<file path="config.mk">
export PLATFORM = ihp-sg13g2
export DESIGN_NAME = cpu_out_uart_tx
export DESIGN_NICKNAME = d
export VERILOG_FILES = /design/src/rtl/cpu_out_uart_tx.sv
export SDC_FILE = /design/constraint.sdc
export NUM_CORES = 1
export LEC_CHECK = 0
export BUFFER_PORTS_ARGS = -buffer_cell sg13g2_buf_2
export CORE_MARGIN = 20
export CORE_UTILIZATION = 31
export CTS_CLUSTER_DIAMETER = 40
export CTS_CLUSTER_SIZE = 4
export DETAILED_ROUTE_END_ITERATION = 8
export PLACE_DENSITY = 0.52
export SYNTH_ARGS = -nofsm -noshare
export SYNTH_HDL_FRONTEND = slang
export SYNTH_SLANG_ARGS = --single-unit
export TNS_END_PERCENT = 100
</file>
<file path="constraint.sdc">
create_clock -name wb_clk_i -period 2 [get_ports wb_clk_i]
set_clock_uncertainty 0.05 [all_clocks]
set_input_delay 0.2 -clock wb_clk_i [delete_from_list [all_inputs] [get_ports wb_clk_i]]
set_output_delay 0.2 -clock wb_clk_i [all_outputs]
set_load 0.05 [all_outputs]
</file>
<file path="src/rtl/cpu_out_uart_tx.sv">
// cpu_out_uart_tx: queues bytes from CPU OUT strobes and sends them as UART frames.
// Default build sends 8N1 frames. Define CPU_OUT_TX_PARITY_EN to insert an
// even-parity bit before the stop bit (8E1).
module cpu_out_uart_tx #(
    parameter int unsigned CLK_DIV = 16,
    parameter int unsigned FIFO_AW = 2
) (
    input  logic             wb_clk_i,
    input  logic             wb_rst_n,
    input  logic             out_valid_i,
    input  logic [7:0]       out_data_i,
    output logic             out_ready_o,
    input  logic             clr_overflow_i,
    output logic             tx_o,
    output logic             tx_oeb_o,
    output logic             busy_o,
    output logic [FIFO_AW:0] fifo_level_o,
    output logic             overflow_o
);

    localparam int unsigned DEPTH = 1 << FIFO_AW;
    localparam int unsigned LVL_W = FIFO_AW + 1;
    localparam int unsigned CNT_W = $clog2(CLK_DIV);

`ifdef CPU_OUT_TX_PARITY_EN
    typedef enum logic [2:0] {IDLE, START, DATA, PARITY, STOP} state_t;
`else
    typedef enum logic [1:0] {IDLE, START, DATA, STOP} state_t;
`endif

    state_t             state_q, state_d;
    logic [7:0]         mem [DEPTH];
    logic [FIFO_AW-1:0] wr_ptr_q, rd_ptr_q;
    logic [LVL_W-1:0]   level_q, level_d;
    logic               ready_q, overflow_q;
    logic [CNT_W-1:0]   cnt_q, cnt_d;
    logic [2:0]         idx_q, idx_d;
    logic [7:0]         shift_q, shift_d;
    logic               tx_q, tx_d;
    logic               busy_q, busy_d;
`ifdef CPU_OUT_TX_PARITY_EN
    logic               parity_q, parity_d;
`endif

    logic       push, drop, pop, bit_end, have_data;
    logic [7:0] rd_data;

    assign push      = out_valid_i & ready_q;
    assign drop      = out_valid_i & ~ready_q;
    assign bit_end   = (cnt_q == CNT_W'(CLK_DIV - 1));
    assign have_data = (level_q != '0);
    assign rd_data   = mem[rd_ptr_q];

    // FIFO occupancy after this cycle's push/pop
    always_comb begin
        level_d = level_q;
        case ({push, pop})
            2'b10:   level_d = level_q + LVL_W'(1);
            2'b01:   level_d = level_q - LVL_W'(1);
            default: level_d = level_q;
        endcase
    end

    // FIFO storage; contents need no reset, the pointers define validity
    always_ff @(posedge wb_clk_i) begin
        if (push) mem[wr_ptr_q] <= out_data_i;
    end

    // FIFO pointers, level, ready flag and sticky overflow
    always_ff @(posedge wb_clk_i or negedge wb_rst_n) begin
        if (!wb_rst_n) begin
            wr_ptr_q   <= '0;
            rd_ptr_q   <= '0;
            level_q    <= '0;
            ready_q    <= 1'b1;
            overflow_q <= 1'b0;
        end else begin
            if (push) wr_ptr_q <= wr_ptr_q + FIFO_AW'(1);
            if (pop)  rd_ptr_q <= rd_ptr_q + FIFO_AW'(1);
            level_q <= level_d;
            ready_q <= (level_d != LVL_W'(DEPTH));
            if (drop)                overflow_q <= 1'b1;
            else if (clr_overflow_i) overflow_q <= 1'b0;
        end
    end

    // Transmit FSM state register
    always_ff @(posedge wb_clk_i or negedge wb_rst_n) begin
        if (!wb_rst_n) state_q <= IDLE;
        else           state_q <= state_d;
    end

    // Transmit FSM next state; STOP chains straight into START when data is queued
    always_comb begin
        state_d = state_q;
        case (state_q)
            IDLE:  if (have_data) state_d = START;
            START: if (bit_end) state_d = DATA;
`ifdef CPU_OUT_TX_PARITY_EN
            DATA:   if (bit_end && idx_q == 3'd7) state_d = PARITY;
            PARITY: if (bit_end) state_d = STOP;
`else
            DATA:  if (bit_end && idx_q == 3'd7) state_d = STOP;
`endif
            STOP:  if (bit_end) state_d = have_data ? START : IDLE;
            default: state_d = IDLE;
        endcase
    end

    // Datapath and registered-output next values
    always_comb begin
        pop     = 1'b0;
        cnt_d   = cnt_q;
        idx_d   = idx_q;
        shift_d = shift_q;
        busy_d  = (state_d != IDLE);
        tx_d    = 1'b1;
`ifdef CPU_OUT_TX_PARITY_EN
        parity_d = parity_q;
`endif

        if (state_q == IDLE || bit_end) cnt_d = '0;
        else                            cnt_d = cnt_q + CNT_W'(1);

        if (have_data && (state_q == IDLE || (state_q == STOP && bit_end))) begin
            pop     = 1'b1;
            shift_d = rd_data;
            idx_d   = 3'd0;
`ifdef CPU_OUT_TX_PARITY_EN
            parity_d = ^rd_data;
`endif
        end

        if (state_q == DATA && bit_end) begin
            shift_d = shift_q >> 1;
            idx_d   = idx_q + 3'd1;
        end

        case (state_d)
            IDLE:    tx_d = 1'b1;
            START:   tx_d = 1'b0;
            DATA:    tx_d = shift_d[0];
`ifdef CPU_OUT_TX_PARITY_EN
            PARITY:  tx_d = parity_q;
`endif
            STOP:    tx_d = 1'b1;
            default: tx_d = 1'b1;
        endcase
    end

    // Datapath and output registers
    always_ff @(posedge wb_clk_i or negedge wb_rst_n) begin
        if (!wb_rst_n) begin
            cnt_q   <= '0;
            idx_q   <= '0;
            shift_q <= '0;
            tx_q    <= 1'b1;
            busy_q  <= 1'b0;
`ifdef CPU_OUT_TX_PARITY_EN
            parity_q <= 1'b0;
`endif
        end else begin
            cnt_q   <= cnt_d;
            idx_q   <= idx_d;
            shift_q <= shift_d;
            tx_q    <= tx_d;
            busy_q  <= busy_d;
`ifdef CPU_OUT_TX_PARITY_EN
            parity_q <= parity_d;
`endif
        end
    end

    assign tx_o         = tx_q;
    assign tx_oeb_o     = 1'b0;
    assign busy_o       = busy_q;
    assign fifo_level_o = level_q;
    assign out_ready_o  = ready_q;
    assign overflow_o   = overflow_q;

endmodule

</file>
==> impl_table.tex <==
\begin{tabular}{lr}
\hline
Metric & Value \\
\hline
\multicolumn{2}{l}{\textbf{Run status}} \\
Result of the run & finished, violations left \\
Violations in the final reports & max-fanout violations \\
\multicolumn{2}{l}{\textbf{Global route}} \\
Total congestion overflow after global routing & 0 \\
Wire length of the first global-routing pass & 11.2 mm \\
Total GRT Usage & 3.65\% \\
Antenna violations before repair & 0 \\
Number of global-route vias before repair & 1,796 \\
Maximum number of pins on one net before global-route repair & 17 \\
\multicolumn{2}{l}{\textbf{Min path}} \\
Worst Hold Class & input port to flop \\
\multicolumn{2}{l}{\textbf{Yosys}} \\
Most area-consuming cells after synthesis & dfrbpq\_1 60\%, mux2\_1 13\%, mux4\_1 6.2\%, xnor2\_1 2.4\%, a22oi\_1 2.2\% \\
Largest area contributor in the netlist & dfrbpq\_1 \\
Gate Count Post-Synth & 206 \\
Post-synthesis cell type count & 31 \\
Area fraction of the dominant cell type after synthesis & 60.0\% \\
Leading register cell type out of synthesis & dfrbpq\_1 \\
Avg Inst Size Synth & 23.8 sq um \\
Yosys warning count & 1 \\
Netlist Area Pre-Place & 4900 sq um \\
Sequential cell area fraction in the yosys report & 60.0\% \\
Total of flip-flops plus latches after synthesis & 60 \\
\multicolumn{2}{l}{\textbf{Layout}} \\
Count of fill cells added during filler insertion & 926 \\
Utilization after layout & 37.4\% \\
Share of layout cells above drive strength 1 & 15.8\% \\
Antenna cell count & 0 \\
Area overhead of the layout relative to synthesis & 15.7\% \\
Count of nets after finishing & 289 \\
\multicolumn{2}{l}{\textbf{Worst setup path}} \\
Combined buffer and inverter count along the critical path & 2 \\
Cells along the critical path & nand4\_1 > a221oi\_1 > buf\_1 > buf\_1 > or2\_2 > o21ai\_1 \\
Endpoint type of the worst setup path & flop \\
Required time of the worst setup path & 2.15 ns \\
Cell mode on critical path & buf\_1 \\
Critical-path cell with the highest stage delay & dfrbpq\_1 \\
Worst setup SP type & flop \\
Crit-path leading delay family & simple AND/OR/NAND/NOR gates \\
Worst setup path class & flop to flop \\
Worst-path maximum fanout & 7 \\
CP arrival & 1.56 ns \\
Reg2reg setup slack & 0.59 ns \\
CP max stage delay & 0.22 ns \\
\multicolumn{2}{l}{\textbf{Clocking}} \\
Number of post-CTS setup repair buffers & 0 \\
Sink Count & 60 \\
Source-to-sink clock delay at the later pin of the worst-skew pair & 0.32 ns \\
Clk root buf & buf\_4 \\
Quantity of gates resized following cts & 0 \\
TritonCTS clock tree & done \\
Clock Path Buffers & 2 \\
Count of hold buffers inserted by post-cts repair & 0 \\
Number of H-tree branching levels & 4 \\
Worst-path clk slew & 0.03 ns \\
CTS buffer count & 17 \\
\multicolumn{2}{l}{\textbf{Placed design}} \\
Final weighted congestion in routability-driven placement & 0.500 \\
Detailed-placement wirelength estimate & 4.95 mm \\
Number of buffers inserted by port buffering & 18 \\
DP Worst Slack & 0.580 ns \\
\multicolumn{2}{l}{\textbf{STA}} \\
Final Max Tran Viols & 0 \\
Setup TNS & 0 ns \\
Final critical-path setup slack & 0.591 ns \\
Tightest slew margin relative to the limit & 82.2\% \\
WHS & 0.0170 ns \\
Post-route fraction of the period consumed by the critical path & 70.5\% \\
Post-route minimum period & 1.41 ns \\
Max frequency & 710 MHz \\
RSZ-0062 raised after global routing & false \\
Worst-margin pin slew & 0.446 ns \\
Count of final hold-check violations & 0 \\
Number of max-fanout violations in the final report & 1 \\
Final setup vio count & 0 \\
\multicolumn{2}{l}{\textbf{Route}} \\
Routed Wire Length & 6.92 mm \\
DR DRC count & 0 \\
Routed wirelength normalized by instance count & 24.8 um \\
Count of antenna-violating nets left after detailed routing & 0 \\
First-iteration detailed-routing DRC count & 43 \\
Via total after detailed routing & 1,582 \\
Number of iterations in the first detailed-routing pass & 4 \\
DR vias/cell & 5.67 \\
\multicolumn{2}{l}{\textbf{Floorplanning}} \\
Number of rows created at floorplan & 32 \\
Placeable core area & 15,200 sq um \\
Floorplan die area & 27,400 sq um \\
Well Taps & 0 \\
Die H & 166 um \\
Initial standard-cell utilization of the core & 32.3\% \\
Die Width & 166 um \\
Top-Level Pins & 20 \\
\multicolumn{2}{l}{\textbf{Power and ir drop}} \\
Total design power & 4710 uW \\
Leakage dissipation & 0.627 uW \\
IR Drop Worst-Case VDD & 12.6 mV \\
Power density relative to cell area & 832 nW/um\^{}2 \\
\multicolumn{2}{l}{\textbf{Run}} \\
Reported max-cap violation count & 0 \\
\hline
\end{tabular}
where the power goes:
| group | internal (uW) | switching (uW) | total [uW] |
|---|---|---|---|
| clock | 607 | 334 | 941 |
| combinational | 629 | 512 | 1140 |
| sequential | 2400 | 229 | 2630 |
| total | 3640 | 1080 | 4710 |
layout by cell type (no fill, tap or decap):
master    netlist  final
buf_2           1     19
nor2b_2         1      1
nand3_1         2      2
nand4_1         1      1
or2_1           1      1
nor3_2          2      2
nor3_1          3      3
o21ai_1        11     11
a21oi_2         1      1
nor2_2          2      2
nor2_1         11     11
xnor2_1         8      8
buf_4           3      1
dfrbpq_1       60     60
and2_1          1      1
inv_1          17     21
buf_1           1      9
a21oi_1         4      4
tiehi           1     32
nand2_1         9      9
mux2_1         34     34
mux2_2          1      1
a22oi_1        10     10
buf_8           2     16
or2_2           1      1
xor2_1          5      5
a21o_1          1      1
mux4_1          8      8
nand3b_1        1      1
a221oi_1        2      2
tielo           1      1
Yosys cell counts, drive strengths merged (5+ instances only):
cell / count
xor2: 5
mux2: 35
mux4: 8
a22oi: 10
nor2: 13
dfrbpq: 60
inv: 17
o21ai: 11
buf: 7
nand2: 9
xnor2: 8
a21oi: 5
nor3: 5
registers in the layout (all words and copies together) (netlist names):
signal        flops
busy_o            1
cnt_q             4
fifo_level_o      3
idx_q             3
mem              32
out_ready_o       1
overflow_o        1
rd_ptr_q          2
shift_q           8
state_q           2
tx_o              1
wr_ptr_q          2
final timing paths:
| path | from | end | cells past startpoint |
|---|---|---|---|
| worst min register to register | idx_q[2]$_DFFE_PN0P_ | idx_q[2]$_DFFE_PN0P_ | 1 |
| worst max register to register | cnt_q[0]$_DFF_PN0_ | shift_q[3]$_DFFE_PN0P_ | 6 |
| max in group asynchronous | wb_rst_n | shift_q[4]$_DFFE_PN0P_ | 3 |
| min in group asynchronous | wb_rst_n | out_ready_o$_DFF_PN1_ | 1 |
| worst max-delay path | cnt_q[0]$_DFF_PN0_ | shift_q[3]$_DFFE_PN0P_ | 6 |
| worst min-delay path | out_valid_i | overflow_o$_DFFE_PN0P_ | 3 |
layout make-up:
cell class / count / area [sq um] / area share [%]
Clock buffer: 17 / 392 / 6.92
Clock inverter: 4 / 21.8 / 0.384
Inverter: 17 / 92.5 / 1.63
Multi-Input combinational cell: 120 / 1740 / 30.7
Sequential cell: 60 / 2940 / 51.9
Tie cell: 33 / 240 / 4.23
Timing Repair Buffer: 28 / 238 / 4.20
layer usage:
metal	wire [um]	share of wire [%]	up-vias	GRT usage [%]
Metal3	3420	49	2	6.67
Metal1	-	-	892	-
Metal5	0	0	-	0
Metal4	2	0.029	0	0
Metal2	3500	51	688	8.07
kinds of logic after synthesis:
kind of cell | Yosys count | share of synthesized area (%)
AND/OR/NAND/NOR | 35 | 6.34
XOR/XNOR | 13 | 3.86
buffers and inverters | 24 | 4.08
flip-flops | 60 | 60.0
other | 2 | 0.297
AO/OA/AOI/OAI | 29 | 6.15
multiplexers | 43 | 19.2
worst register-to-register path, stage delays in order (launching register included):
cell and delay, ns:
dfrbpq_1 0.22, nand4_1 0.21, a221oi_1 0.21, buf_1 0.19, buf_1 0.18, or2_2 0.16
o21ai_1 0.07
per-stage QoR:
stage	cell area, sq um	instances
after floorplan	5120	237
after global placement	5250	258
after detailed placement	5250	258
after CTS	5660	279
after global routing	5660	279
final	5660	279
No activity file was read; power rests on OpenSTA's default activity.
